**config.mk**
```make
export PLATFORM = ihp-sg13g2
export DESIGN_NAME = sym_packer_flat
export DESIGN_NICKNAME = d
export VERILOG_FILES = /design/src/rtl/sym_packer_if.sv /design/src/rtl/sym_packer.sv /design/src/flat_wrapper.sv
export SDC_FILE = /design/constraint.sdc
export NUM_CORES = 1
export LEC_CHECK = 0
export BUFFER_PORTS_ARGS = -buffer_cell sg13g2_buf_4
export CAP_MARGIN = 5
export CORE_AREA = 18 18 81 84
export CTS_BUF_LIST = sg13g2_buf_2 sg13g2_buf_4 sg13g2_buf_8
export DETAILED_ROUTE_END_ITERATION = 16
export DIE_AREA = 0 0 99 102
export SETUP_SLACK_MARGIN = 0.1
export SYNTH_ARGS = -nofsm -noshare
export SYNTH_HDL_FRONTEND = slang
export SYNTH_SLANG_ARGS = --single-unit
```
**constraint.sdc**
```tcl
create_clock -name clk -period 1 [get_ports clk]
set_input_delay 0.15 -clock clk [delete_from_list [all_inputs] [get_ports clk]]
set_output_delay 0.15 -clock clk [all_outputs]
set_load 0.01 [all_outputs]
```
**src/rtl/sym_packer_if.sv**
```systemverilog
// Handshake bundle around sym_packer: the FIFO drain side (head symbol,
// empty flag, pop strobe, flush request) and the packed-word output side
// (data, symbol count, valid/ready).
interface sym_packer_if #(
  parameter int W    = 2,
  parameter int SYMS = 4,
  parameter int CW   = 3
);
  logic [W-1:0]      io_fifo_dout;
  logic              io_fifo_empty;
  logic              io_fifo_pop;
  logic              io_flush;
  logic [W*SYMS-1:0] io_out_data;
  logic [CW-1:0]     io_out_count;
  logic              io_out_valid;
  logic              io_out_ready;

  // Packer's own view.
  modport master (
    input  io_fifo_dout, io_fifo_empty, io_flush, io_out_ready,
    output io_fifo_pop, io_out_data, io_out_count, io_out_valid
  );

  // Surrounding logic: upstream FIFO, flush source and downstream consumer.
  modport slave (
    output io_fifo_dout, io_fifo_empty, io_flush, io_out_ready,
    input  io_fifo_pop, io_out_data, io_out_count, io_out_valid
  );
endinterface

```
**src/rtl/sym_packer.sv**
```systemverilog
// Symbol packer: drains a first-word-fall-through FIFO one symbol per pop,
// packs SYMS symbols LSB-first into a word and holds it on a valid/ready
// output. A flush emits a partial word with its symbol count; slots not
// filled read as zero.
module sym_packer #(
  parameter int W    = 2,
  parameter int SYMS = 4,
  parameter int CW   = 3
) (
  input  logic         clk,
  input  logic         reset,
  sym_packer_if.master bus
);

  localparam int IW = $clog2(SYMS);
  localparam int DW = W * SYMS;

  typedef enum logic {
    FILL = 1'b0,
    HOLD = 1'b1
  } state_t;

  state_t         state_q, state_d;
  logic [IW-1:0]  idx_q, idx_d;
  logic [DW-1:0]  data_q, data_d;
  logic [CW-1:0]  count_q, count_d;
  logic [CW-1:0]  fill_cnt;
  logic           pop;

  // State register; reset abandons any held word without a handshake.
  // NOTE: sequential state uses <= so every flop samples pre-edge values.
  always_ff @(posedge clk) begin
    if (reset) state_q <= FILL;
    else       state_q <= state_d;
  end

  // Slot index, packed data and symbol count registers.
  always_ff @(posedge clk) begin
    if (reset) begin
      idx_q   <= '0;
      data_q  <= '0;
      count_q <= '0;
    end else begin
      idx_q   <= idx_d;
      data_q  <= data_d;
      count_q <= count_d;
    end
  end

  // Next-state, datapath update and pop decode.
  always_comb begin
    // NOTE: every target gets a default first so no path infers a latch.
    state_d  = state_q;
    idx_d    = idx_q;
    data_d   = data_q;
    count_d  = count_q;
    pop      = 1'b0;
    fill_cnt = CW'(idx_q);

    unique case (state_q)
      FILL: begin
        pop      = ~bus.io_fifo_empty & ~reset;
        fill_cnt = CW'(idx_q) + CW'(pop);
        if (pop) begin
          for (int i = 0; i < SYMS; i++) begin
            if (idx_q == IW'(i)) data_d[i*W +: W] = bus.io_fifo_dout;
          end
          idx_d = idx_q + IW'(1);
        end
        if (pop && idx_q == IW'(SYMS - 1)) begin
          state_d = HOLD;
          count_d = CW'(SYMS);
          idx_d   = '0;
        end else if (bus.io_flush && fill_cnt != '0) begin
          // A symbol popped alongside the flush is part of this word.
          state_d = HOLD;
          count_d = fill_cnt;
          idx_d   = '0;
        end
      end
      HOLD: begin
        if (bus.io_out_ready) begin
          state_d = FILL;
          data_d  = '0;
          count_d = '0;
          idx_d   = '0;
        end
      end
      default: state_d = FILL;
    endcase
  end

  assign bus.io_fifo_pop  = pop;
  assign bus.io_out_data  = data_q;
  assign bus.io_out_count = count_q;
  assign bus.io_out_valid = (state_q == HOLD);

endmodule
```
**src/flat_wrapper.sv**
```systemverilog
// flat-port wrapper written by rule: the top's interface ports become plain ports
module sym_packer_flat 
#(
  parameter int W    = 2,
  parameter int SYMS = 4,
  parameter int CW   = 3
)
  (clk, reset, bus_io_fifo_dout, bus_io_fifo_empty, bus_io_flush, bus_io_out_ready, bus_io_fifo_pop, bus_io_out_data, bus_io_out_count, bus_io_out_valid);
  sym_packer_if #(.W(W), .SYMS(SYMS), .CW(CW)) bus_i ();
  input  logic clk;
  input  logic reset;
  input wire logic [$bits(bus_i.io_fifo_dout)-1:0] bus_io_fifo_dout;
  input wire logic [$bits(bus_i.io_fifo_empty)-1:0] bus_io_fifo_empty;
  input wire logic [$bits(bus_i.io_flush)-1:0] bus_io_flush;
  input wire logic [$bits(bus_i.io_out_ready)-1:0] bus_io_out_ready;
  output wire logic [$bits(bus_i.io_fifo_pop)-1:0] bus_io_fifo_pop;
  output wire logic [$bits(bus_i.io_out_data)-1:0] bus_io_out_data;
  output wire logic [$bits(bus_i.io_out_count)-1:0] bus_io_out_count;
  output wire logic [$bits(bus_i.io_out_valid)-1:0] bus_io_out_valid;
  assign bus_i.io_fifo_dout = bus_io_fifo_dout;
  assign bus_i.io_fifo_empty = bus_io_fifo_empty;
  assign bus_i.io_flush = bus_io_flush;
  assign bus_i.io_out_ready = bus_io_out_ready;
  assign bus_io_fifo_pop = bus_i.io_fifo_pop;
  assign bus_io_out_data = bus_i.io_out_data;
  assign bus_io_out_count = bus_i.io_out_count;
  assign bus_io_out_valid = bus_i.io_out_valid;
  sym_packer #(.W(W), .SYMS(SYMS), .CW(CW)) u_core (.clk(clk), .reset(reset), .bus(bus_i));
endmodule
```
Word level (Yosys, flattened, before mapping). Index checks and enable logic that the tools add are counted.

$add $sub $neg: 2. $mul: 0. Divide/modulo/power cells: 0. Order comparisons: 0. Equal/unequal tests: 11. Shift-type cells: 0. Muxes and demuxes: 21. Bitwise operators: 4. Reduce and logical (&&, ||, !) cells: 10.

Operators by type and width (number): 2-bit 2-to-1 mux (8); 8-bit 2-to-1 mux (2); 8-bit one-hot mux with 2 select lines (1); 3-bit AND reduction (4); 2-bit by 1-bit inequality test with 1-bit output, second input constant (5); 3-bit 2-to-1 mux (3); 3-bit one-hot mux with 2 select lines (1); 2-bit == test, second input constant (2); 1-bit 2-to-1 mux (4); 4-bit by 1-bit inequality test with 1-bit output, second input constant (1); 2-bit one-hot mux with 2 select lines (1); 2-bit AND reduction (2); 2-bit by 1-bit adder with 3-bit output (1); 3-bit by 1-bit inequality test with 1-bit output, second input constant (1); 1-bit inverter (3); 3-bit nonzero test (1); 2-bit by 1-bit adder with 2-bit output, second input constant (1); 2-bit by 1-bit == test with 1-bit output, second input constant (1); 1-bit logical AND (2); 2-bit zero test (1); 2-bit inequality test, second input constant (1); 1-bit one-hot mux with 2 select lines (1); 1-bit AND (1).

Flip-flop bits (word level): 14. Bits in latches: 0. RAM bits: 0. ROM bits: 0. Input port bits: 7. Output and inout port bits: 13. Word-level logic and storage cells: 55. Memories: 0.

Depth between registers and ports, before layout. Gate-level depths: netlist of run 1.

Depth in word-level cells: 8. Mapped depth: 6. Depth with buffers taken out: 4.

Least setup slack after synthesis of run 1. No wires, ideal clock.

Path kind: register to register. Start: register u_core.state_q, in the netlist u_core.bus.io_out_valid. End: register u_core.count_q[0], in the netlist u_core.bus.io_out_count[0]. Setup time: 0.122 ns. Data arrival time: 0.729 ns. Path slack: 0.149 ns. Cell stages (with the launch flop): 6. Path buffers: 1. Period minus slack after synthesis: 0.851 ns. Cells stage by stage: dfrbpq_1 > buf_4 > nand2b_1 > a21oi_1 > a21o_1 > mux2_1.

Longest elaborated chain between the ends: 3.

Ends and longest elaborated chain: start: declaration (line sym_packer.sv:23) `state_t state_q, state_d;`; start signal: assignment (line sym_packer.sv:34) `else state_q <= state_d;`; 1-bit inverter (line sym_packer.sv:60) `unique case (state_q)`; 3-bit by 1-bit inequality test with 1-bit output (no source line); 2-bit AND reduction (no source line); end signal: assignment (line sym_packer.sv:46) `count_q <= count_d;`; end: declaration (line sym_packer.sv:26) `logic [CW-1:0] count_q, count_d;`.

Several ways; a longest one is shown, not always the timed one. A chain may end at the register's enable or synchronous reset.

Worst setup path in the final report of run 1.
Start: register u_core.state_q, in the netlist u_core.bus.io_out_valid. End: output port bus_io_fifo_pop.

Longest elaborated chain between the ends: 1.

Ends and longest elaborated chain: 1-bit 2-to-1 mux (line sym_packer.sv:60); end: declaration (line flat_wrapper.sv:16) `output wire logic [$bits(bus_i.io_fifo_pop)-1:0] bus_io_fifo_pop;`.

Every way passes these cells.

==> key figures, run 1 <==
Timing
  – Relative slew slack: 94.0%
  – Slew Viols, Final: 0
  – Crit share post-route: about nine tenths
  – Final worst slack: 119 ps
  – Setup TNS: 0 ps
  – Final-report hold violation count: 0
  – Min Clock Period, post-route: ~900 ps
  – Final Skew: 14.9 ps
  – RSZ-0062 raised after global routing: true
  – Pins over their fanout limit: 0
  – Slew @ Worst Pin: 150 ps
  – Fmax: approximately 1100 MHz
  – Setup-failing EPs final: 0

Clocking
  – Clock slew at reported path FFs: 90 ps
  – CTS H-tree lvls: 1
  – Worst-Skew Late Latency: between 150 and 200 ps
  – CTS Buf Count: 3
  – Root Buffer: buf_2
  – Clk sink count: 14
  – CTS Buffer Depth: 2
  – CTS tree: built
  – Hold-fix buffers at CTS: 0

Synthesis
  – Ys flop type: dfrbpq_1
  – Most common cell in the synthesized netlist: dfrbpq_1
  – Sequential fraction of the synthesis area: 47.6%
  – Yosys reg bits: 14
  – Area leader, netlist: dfrbpq_1
  – Largest family of logic cells by synthesized area: simple AND/OR/NAND/NOR gates
  – Synth top cells by count: dfrbpq_1 (14), nand3_1 (13), a21oi_1 (10)
  – Post-synthesis cell count: 89
  – Largest cells by area after synthesis: dfrbpq_1 (48%), nand3_1 (8.2%), a21oi_1 (6.3%), nor2_1 (3.5%), buf_8 (3.3%)
  – Synth top area share: 47.6%
  – Multiplexer share of the synthesized area: 2.52%
  – Xor/xnor share of the synthesized area: roughly 2%
  – Yosys warning total: 1
  – Unique masters post-synth: 27
  – Compound-Gate Fraction of Synth Area: 10.7%
  – Post-synthesis simple-gate area fraction: 28.7%
  – Syn avg cell area: 16.2 sq um
  – Area of the mapped netlist: 1440 sq um

Worst setup path
  – CP required: 850 ps
  – CP Max Fanout: 5
  – Kind of end point of the critical path: output port
  – Worst r2r path cells: 6
  – Critical path class: register to output port
  – CP startpoint kind: register
  – Crit path DAT: 730 ps

Route
  – First drt pass iteration count: 4
  – Vias post-DR: 725
  – ANT nets after route: 0
  – DR DRC count: 0
  – First DRT Iteration DRCs: between 60 and 70
  – DR vias/cell: approximately 5.5
  – Final WL: about 2.7 mm
  – WL per Instance: slightly above 20 microns

Power
  – Pwr/cell area: 575 nW/um^2
  – Sw power: ~190 uW
  – Switching share of power: 17.3%
  – Maximum vdd ir drop: 0.00513 V
  – Clock share of power: 16.5%
  – Power share of the combinational group: 11.6%
  – Internal Pwr Total: 888 uW
  – LEAKAGE: 0.140 uW
  – Seq pwr share: a little under three quarters
  – Total power: 1070 uW

Cells and area
  – Diodes inserted: 0
  – Share of layout cells above drive strength 1: 26.5%
  – Area grow syn2layout: 29.7%
  – Post-layout nets: 141

GRT
  – Vias in the first global route: approximately 740
  – Total gr overflow: 0
  – First-pass GRT wire length: approximately 4.4 mm
  – Largest net degree at the start of global routing: 9
  – Total track usage: 3.96%
  – Initial antenna violation count: 0

Floorplanning
  – Core Rows: 17
  – Tap cells: 0
  – Die H: 102 microns
  – Area of the die: 10100 sq um
  – Core box area: 4010 sq um
  – Die Wd: around 100 microns
  – Initial Util: about 36%
  – Ports: 20

Min path
  – Hold Crit Class: input port to register
  – WHS Path Cells: 2

Place
  – Pre-CTS WS: roughly 73 ps
  – DP HPWL: 2.12 mm
  – Quantity of I/O buffers inserted on ports: 19
  – GP Congestion: roughly 0.47

Job
  – Max Cap Viol: 0

Outcome
  – Status: complete, no violations
-- cell usage in the layout (no fill, tap or decap), drive strengths merged --
| cell type | count |
|---|---|
| a21o | 2 |
| a21oi | 10 |
| a22oi | 1 |
| and2 | 1 |
| and3 | 1 |
| buf | 36 |
| dfrbpq | 14 |
| inv | 3 |
| mux2 | 2 |
| nand2 | 5 |
| nand2b | 3 |
| nand3 | 13 |
| nand3b | 2 |
| nand4 | 2 |
| nor2 | 7 |
| nor2b | 4 |
| nor3 | 5 |
| nor4 | 1 |
| o21ai | 3 |
| or2 | 1 |
| tiehi | 14 |
| xnor2 | 1 |
| xor2 | 1 |
-- state kept, by name, summed over array words and instances, names as in the netlist --
register and flops:
u_core.bus.io_out_data 8, u_core.bus.io_out_count 3, u_core.idx_q 2, u_core.bus.io_out_valid 1
-- through the flow --
step / util (%) / instance area (sq um) / std cells / hold WS, ps
after CTS: 45.3 / 1820 / 127 / 96.0
after detailed placement: 44.0 / 1760 / 122 / 298
after global placement: 44.0 / 1760 / 122 / 299
after global routing: 46.6 / 1870 / 132 / 91.7
final: 46.6 / 1870 / 132 / 103
after floorplan: - / 1530 / 102 / 256
-- kinds of logic (layout without fill, tap and decap cells) --
kind of cell              Yosys count  after routing
other                               1             14
and+or+nand+nor                    45             45
DFF                                14             14
xor gates and xnor gates            2              2
AOI/OAI and AO/OA                  16             16
muxes                               2              2
buffers and inverters               9             39
-- worst max-delay path, stage by stage (launching register included) --
cell and delay (ps):
dfrbpq_2 220, nor3_2 100, buf_2 130, buf_4 100
-- worst paths after layout --
check                             startpoint                          to  slack (ps)
setup / recovery     u_core.bus.io_out_valid             bus_io_fifo_pop         120
hold / removal                         reset             u_core.idx_q[0]         100
setup reg to reg     u_core.bus.io_out_valid   u_core.bus.io_out_data[2]         130
hold reg to reg   u_core.bus.io_out_count[2]  u_core.bus.io_out_count[2]         320
-- cell type report --
cell class,instances,area [sq um]
tie cells,14,102
multi-input cells,65,650
flip-flops and latches,14,689
fillers,259,2140
clock buffers,3,27.2
repair buffers,33,385
inverters,3,16.3
-- what timing repair did --
item,4_1_cts,5_1_grt
setup buffers,2,5
endpoints found under the setup margin,11,8
pin swaps,1,1
hold endpoints to repair,0,0
gates resized for setup,7,3
-- per-layer routing --
layer   up-vias  routed length, microns  track usage, %
Metal1      392                       -               -
Metal2      323                    1300            9.21
Metal3       10                    1320            6.84
Metal4        0                      37               0
Metal5        -                       0               0
-- power by group through the flow --
| stage | combinational, uW | sequential [uW] | clock [uW] |
|---|---|---|---|
| global route | 140 | 770 | 208 |
| CTS | 116 | 772 | 189 |
| finish | 125 | 772 | 177 |
| floorplan | 76.7 | 789 | 0 |
| global placement | 110 | 790 | 0 |
| detailed placement | 112 | 790 | 0 |
No activity file was read; power rests on OpenSTA's default activity.
==> run 2, diff against run 1 <==
--- a/config.mk
+++ b/config.mk
@@ -7,10 +7,13 @@
 export LEC_CHECK = 0
 export BUFFER_PORTS_ARGS = -buffer_cell sg13g2_buf_4
 export CAP_MARGIN = 5
+export CELL_PAD_IN_SITES_DETAIL_PLACEMENT = 0
+export CELL_PAD_IN_SITES_GLOBAL_PLACEMENT = 1
 export CORE_AREA = 18 18 81 84
 export CTS_BUF_LIST = sg13g2_buf_2 sg13g2_buf_4 sg13g2_buf_8
 export DETAILED_ROUTE_END_ITERATION = 16
 export DIE_AREA = 0 0 99 102
+export PLACE_DENSITY_LB_ADDON = 0.1
 export SETUP_SLACK_MARGIN = 0.1
 export SYNTH_ARGS = -nofsm -noshare
 export SYNTH_HDL_FRONTEND = slang
==> run 2 against run 1 <==
  * Total power down 0.88%
  * Fmax up 1.0%
  * Combinational power about the same
  * Setup slack better by 8.8 ps
  * Sequential power about the same
  * Global-route usage up 0.21 points
  * Largest power group unchanged
  * Clock power down 5%
==> key figures, run 2 (synthesis results as in run 1) <==
Worst setup path
  – Largest delay share family, worst path: flip-flops (was buffers and inverters)
  – CP Max Fanout: 4 (was 5)
  – Worst reg2reg path startpoint: u_core.idx_q[0] (was u_core.bus.io_out_valid)
  – CP cell instances: nor3_2 > buf_2 > buf_8 (was nor3_2 > buf_2 > buf_4)
  – CP required: 850 ps (about the same)
  – Slowest stage delay, CP: 220 ps (about the same)
  – FF-to-FF End: u_core.bus.io_out_count[0] (was u_core.bus.io_out_data[2])
  – Crit path DAT: 720 ps (was 730 ps)
  – CP startpoint kind: register (unchanged)
  – Kind of end point of the critical path: output port (unchanged)
  – Worst r2r path cells: 4 (was 6)
  – Critical path class: register to output port (unchanged)
  – Worst R2R Setup Slack: 150 ps (was 130 ps)
  – Crit path max-delay cell type: dfrbpq_2 (unchanged)
  – Worst Path Buf+Inv: 2 (unchanged)

Timing
  – Slew @ Worst Pin: 157 ps (was 150 ps)
  – Crit share post-route: 87.2% (was 88.1%)
  – Min Clock Period, post-route: 872 ps (was 881 ps)
  – Final-report hold violation count: 0 (unchanged)
  – Pins over their fanout limit: 0 (unchanged)
  – Slew Viols, Final: 0 (unchanged)
  – Relative slew slack: 93.7% (was 94.0%)
  – Final Skew: 9.50 ps (was 14.9 ps)
  – RSZ-0062 raised after global routing: true (unchanged)
  – Final worst slack: 128 ps (was 119 ps)
  – Fmax: 1150 MHz (was 1140 MHz)
  – Hold WS: 105 ps (was 103 ps)
  – Setup TNS: 0 ps (unchanged)
  – Setup-failing EPs final: 0 (unchanged)

Cells and area
  – Non-filler instance count after layout: 128 (was 132)
  – Post-layout nets: 137 (was 141)
  – Share of layout cells above drive strength 1: 25.0% (was 26.5%)
  – Diodes inserted: 0 (unchanged)
  – Fin area: 1850 sq um (was 1870 sq um)
  – Most frequent cells in the layout: buf_4 (19), tiehi (14), nand3_1 (13), dfrbpq_1 (13), a21oi_1 (10) (was buf_4 (19), tiehi (14), nand3_1 (13), dfrbpq_1 (12), buf_1 (10))
  – Max reg flops: 8 (unchanged)
  – Area grow syn2layout: 28.2% (was 29.7%)
  – Most common cell after layout, fill and taps aside: buf_4 (unchanged)

Floorplanning
  – Tap cells: 0 (unchanged)
  – Ports: 20 (unchanged)
  – Initial Util: 35.9% (unchanged)
  – Core Rows: 17 (unchanged)
  – Die Wd: 99 microns (unchanged)
  – Die H: 102 microns (unchanged)
  – Area of the die: 10100 sq um (unchanged)
  – Core box area: 4010 sq um (unchanged)

Power
  – Pwr/cell area: 577 nW/um^2 (was 575 nW/um^2)
  – LEAKAGE: 0.144 uW (was 0.140 uW)
  – Maximum vdd ir drop: 0.00259 V (was 0.00513 V)

Clocking
  – Hold-fix buffers at CTS: 0 (unchanged)
  – CTS H-tree lvls: 1 (unchanged)
  – Worst-Skew Late Latency: 180 ps (about the same)
  – CTS Buf Count: 3 (unchanged)
  – Clock slew at reported path FFs: 80 ps (was 90 ps)
  – CTS Buffer Depth: 2 (unchanged)
  – Clk sink count: 14 (unchanged)
  – CTS tree: built (unchanged)
  – Root Buffer: buf_2 (unchanged)

Job
  – Max Cap Viol: 0 (unchanged)

Min path
  – Hold Crit Class: input port to register (unchanged)
  – WHS Path Cells: 2 (unchanged)
  – Worst hold start: reset (unchanged)
  – Worst Hold Endpoint: u_core.bus.io_out_data[0] (was u_core.idx_q[0])

GRT
  – Vias in the first global route: 719 (was 737)
  – Initial antenna violation count: 0 (unchanged)
  – Total gr overflow: 0 (unchanged)
  – Largest net degree at the start of global routing: 9 (unchanged)
  – Total track usage: 4.17% (was 3.96%)
  – First-pass GRT wire length: 4.61 mm (was 4.36 mm)

Place
  – Quantity of I/O buffers inserted on ports: 19 (unchanged)
  – DP HPWL: 2.10 mm (was 2.12 mm)
  – GP Congestion: 0.453 (was 0.471)
  – Placed inst area: 1790 sq um (was 1760 sq um)
  – Placed instance count: 125 (was 122)
  – Pre-CTS WS: 95.1 ps (was 72.9 ps)

Route
  – First drt pass iteration count: 4 (unchanged)
  – DR DRC count: 0 (unchanged)
  – Final WL: 2.63 mm (was 2.67 mm)
  – ANT nets after route: 0 (unchanged)
  – Vias post-DR: 670 (was 725)
  – DR vias/cell: 5.23 (was 5.49)
  – WL per Instance: 20.5 microns (was 20.2 microns)
  – First DRT Iteration DRCs: 46 (was 62)

Outcome
  – Status: complete, no violations (unchanged)
-- run 2: where the power goes --
part | internal [uW] | switching, uW
sequential | 767 | 6.16
clock | 60.5 | 108
combinational | 61.9 | 61.5
total | 889 | 176
-- run 2: final cells by class --
cell class	instances	area, sq um
sequential	14	688
inverter	3	16.3
clock buffer	3	27.2
timing repair buffer	29	370
multi-input combinational	65	644
fill	249	2160
tie	14	102
-- run 2: worst max-delay path by stage --
stage | cells after the start | from | slack [ps] | to
floorplan | 5 | u_core.bus.io_out_valid | 150 | u_core.bus.io_out_count[0]
global placement | 5 | reset | 100 | u_core.bus.io_out_count[1]
detailed placement | 6 | reset | 100 | u_core.bus.io_out_data[5]
CTS | 3 | u_core.bus.io_out_valid | 110 | bus_io_fifo_pop
global route | 3 | u_core.bus.io_out_valid | 60 | bus_io_fifo_pop
finish | 3 | u_core.bus.io_out_valid | 130 | bus_io_fifo_pop
-- run 2: timing repair --
item | CTS | global route
setup buffers | 0 | 0
setup endpoints to repair | 3 | 10
resized for setup | 3 | 5
hold endpoints to repair | 0 | 0
pin swaps | 1 | 1
-- run 2: stage by stage --
stage          total power [uW]  util [%]
3_5_place_dp                907      44.6
6_report                   1070      46.1
5_1_grt                    1120      46.1
2_1_floorplan               866         -
4_1_cts                    1080      45.5
3_3_place_gp                907      44.6
-- run 2: metal layers --
| metal | global-route usage, % | share of wire (%) | wire length [microns] |
|---|---|---|---|
| Metal5 | 0 | 0 | 0 |
| Metal4 | 0 | 0.76 | 20 |
| Metal3 | 5.83 | 41 | 1080 |
| Metal2 | 11.4 | 58 | 1520 |
==> run 3, diff against run 2 <==
--- a/config.mk
+++ b/config.mk
@@ -9,10 +9,10 @@
 export CAP_MARGIN = 5
 export CELL_PAD_IN_SITES_DETAIL_PLACEMENT = 0
 export CELL_PAD_IN_SITES_GLOBAL_PLACEMENT = 1
-export CORE_AREA = 18 18 81 84
+export CORE_AREA = 17 17 80 83
 export CTS_BUF_LIST = sg13g2_buf_2 sg13g2_buf_4 sg13g2_buf_8
 export DETAILED_ROUTE_END_ITERATION = 16
-export DIE_AREA = 0 0 99 102
+export DIE_AREA = 0 0 97 100
 export PLACE_DENSITY_LB_ADDON = 0.1
 export SETUP_SLACK_MARGIN = 0.1
 export SYNTH_ARGS = -nofsm -noshare
==> run 3 against run 2 <==
  * Sequential cell count unchanged
  * Clock power about the same
  * Hold slack better by 19 ps
  * Critical endpoint is now u_core.bus.io_out_count[0]
  * Die area down 3.9%
  * Critical path type is now register to register
  * Critical path depth up 2
  * Setup slack worse by 13 ps
  * Final area up 1.1%
  * Clock skew down 5.4 ps
==> key figures, run 3 (synthesis results as in run 1) <==
Timing
  – Setup TNS: 0 ps (unchanged)
  – Crit share post-route: 88.5% (was 87.2%)
  – Min Clock Period, post-route: 885 ps (was 872 ps)
  – RSZ-0062 raised after global routing: true (unchanged)
  – Final-report hold violation count: 0 (unchanged)
  – Pins over their fanout limit: 0 (unchanged)
  – Slew @ Worst Pin: 163 ps (was 157 ps)
  – Setup-failing EPs final: 0 (unchanged)
  – Fmax: 1130 MHz (was 1150 MHz)
  – Hold WS: 125 ps (was 105 ps)
  – Relative slew slack: 93.5% (was 93.7%)
  – Slew Viols, Final: 0 (unchanged)
  – Final Skew: 4.12 ps (was 9.50 ps)

Clocking
  – CTS tree: built (unchanged)
  – Clk sink count: 14 (unchanged)
  – CTS Buffer Depth: 2 (unchanged)
  – Worst-Skew Late Latency: 170 ps (was 180 ps)
  – Clock slew at reported path FFs: 80 ps (about the same)
  – CTS H-tree lvls: 1 (unchanged)
  – CTS Buf Count: 3 (unchanged)
  – Root Buffer: buf_2 (unchanged)

Floorplanning
  – Ports: 20 (unchanged)
  – Core Rows: 16 (was 17)
  – Die Wd: 97 microns (was 99 microns)
  – Tap cells: 0 (unchanged)
  – Die H: 100 microns (was 102 microns)
  – Area of the die: 9700 sq um (was 10100 sq um)
  – Initial Util: 38.2% (was 35.9%)
  – Core box area: 3770 sq um (was 4010 sq um)

Route
  – Final WL: 2.65 mm (was 2.63 mm)
  – Metal4 wire length: 47 microns (was 20 microns)
  – Metal2 wire length: 1.49 mm (was 1.52 mm)
  – DR vias/cell: 5.25 (was 5.23)
  – WL Metal3: 1.11 mm (was 1.08 mm)
  – First drt pass iteration count: 4 (unchanged)
  – DR DRC count: 0 (unchanged)
  – First DRT Iteration DRCs: 60 (was 46)
  – WL per Instance: 20.4 microns (was 20.5 microns)
  – ANT nets after route: 0 (unchanged)
  – Vias post-DR: 682 (was 670)

Cells and area
  – Area grow syn2layout: 29.6% (was 28.2%)
  – Max reg flops: 8 (unchanged)
  – Share of layout cells above drive strength 1: 23.8% (was 25.0%)
  – Fillers: 241 (was 249)
  – Most frequent cells in the layout: buf_4 (18), tiehi (14), nand3_1 (13), dfrbpq_1 (13), a21oi_1 (10) (was buf_4 (19), tiehi (14), nand3_1 (13), dfrbpq_1 (13), a21oi_1 (10))
  – Sequential Area: 688 sq um (unchanged)
  – Diodes inserted: 0 (unchanged)
  – Post-layout nets: 139 (was 137)
  – Most common cell after layout, fill and taps aside: buf_4 (unchanged)
  – Multi-input logic area: 640 sq um (was 644 sq um)

Power
  – Maximum vdd ir drop: 0.00376 V (was 0.00259 V)
  – Total power: 1070 uW (about the same)
  – Pwr/cell area: 571 nW/um^2 (was 577 nW/um^2)
  – LEAKAGE: 0.126 uW (was 0.144 uW)

Worst setup path
  – CP required: 1070 ps (was 850 ps)
  – CP Max Fanout: 4 (unchanged)
  – CP startpoint kind: register (unchanged)
  – Kind of end point of the critical path: register (was output port)
  – Critical path class: register to register (was register to output port)
  – Crit path DAT: 950 ps (was 720 ps)

Place
  – Quantity of I/O buffers inserted on ports: 19 (unchanged)
  – DP HPWL: 2.11 mm (was 2.10 mm)
  – GP Congestion: 0.454 (was 0.453)

Outcome
  – Status: complete, no violations (unchanged)

Job
  – Max Cap Viol: 0 (unchanged)

GRT
  – Largest net degree at the start of global routing: 9 (unchanged)
  – Vias in the first global route: 704 (was 719)
  – Total track usage: 4.19% (was 4.17%)
  – Total gr overflow: 0 (unchanged)
  – First-pass GRT wire length: 4.32 mm (was 4.61 mm)
  – Initial antenna violation count: 0 (unchanged)

Min path
  – Hold Crit Class: input port to register (unchanged)
## run 3: worst paths after layout
check	to	depth (start not counted)	startpoint	slack [ps]
setup reg to reg	u_core.bus.io_out_count[0]	5	u_core.bus.io_out_valid	120
setup / recovery	u_core.bus.io_out_count[0]	5	u_core.bus.io_out_valid	120
hold / removal	u_core.bus.io_out_data[0]	2	reset	120
hold reg to reg	u_core.bus.io_out_data[4]	2	u_core.bus.io_out_data[4]	310
## run 3: layout make-up
type	instances	area share, %
clock buffers	3	1.46
inverters	3	0.875
multi-input cells	65	34.3
flip-flops and latches	14	36.8
tie cells	14	5.44
repair buffers	31	21.1
## run 3: what timing repair did
item	in CTS	in global routing
setup endpoints to repair	5	11
pin swaps	1	7
gates resized for setup	4	4
setup buffers	1	4
hold buffers	0	0
## run 3: per-stage QoR
stage	instances	cell area [sq um]	utilization (%)	setup WS (ps)
2_1_floorplan	102	1530	-	149
3_3_place_gp	122	1770	46.8	103
3_5_place_dp	122	1770	46.8	68.2
4_1_cts	126	1820	48.2	112
5_1_grt	130	1870	49.5	52.2
6_report	130	1870	49.5	115
## run 3: worst max-delay path: stages (launching register included)
cell	delay [ps]
dfrbpq_2	210
buf_1	80
nand2b_1	80
a21oi_1	90
a21o_1	140
mux2_1	180
## run 3: where the power goes
part           switching (uW)  internal (uW)  total (uW)
clock                     106           60.4         166
sequential               6.57            767         774
combinational            62.6           64.4         127
## run 3: routing by layer
layer / track usage (%) / share of wire [%]
Metal5: 0 / 0
Metal4: 0 / 1.8
Metal3: 5.96 / 42
Metal2: 11.7 / 56
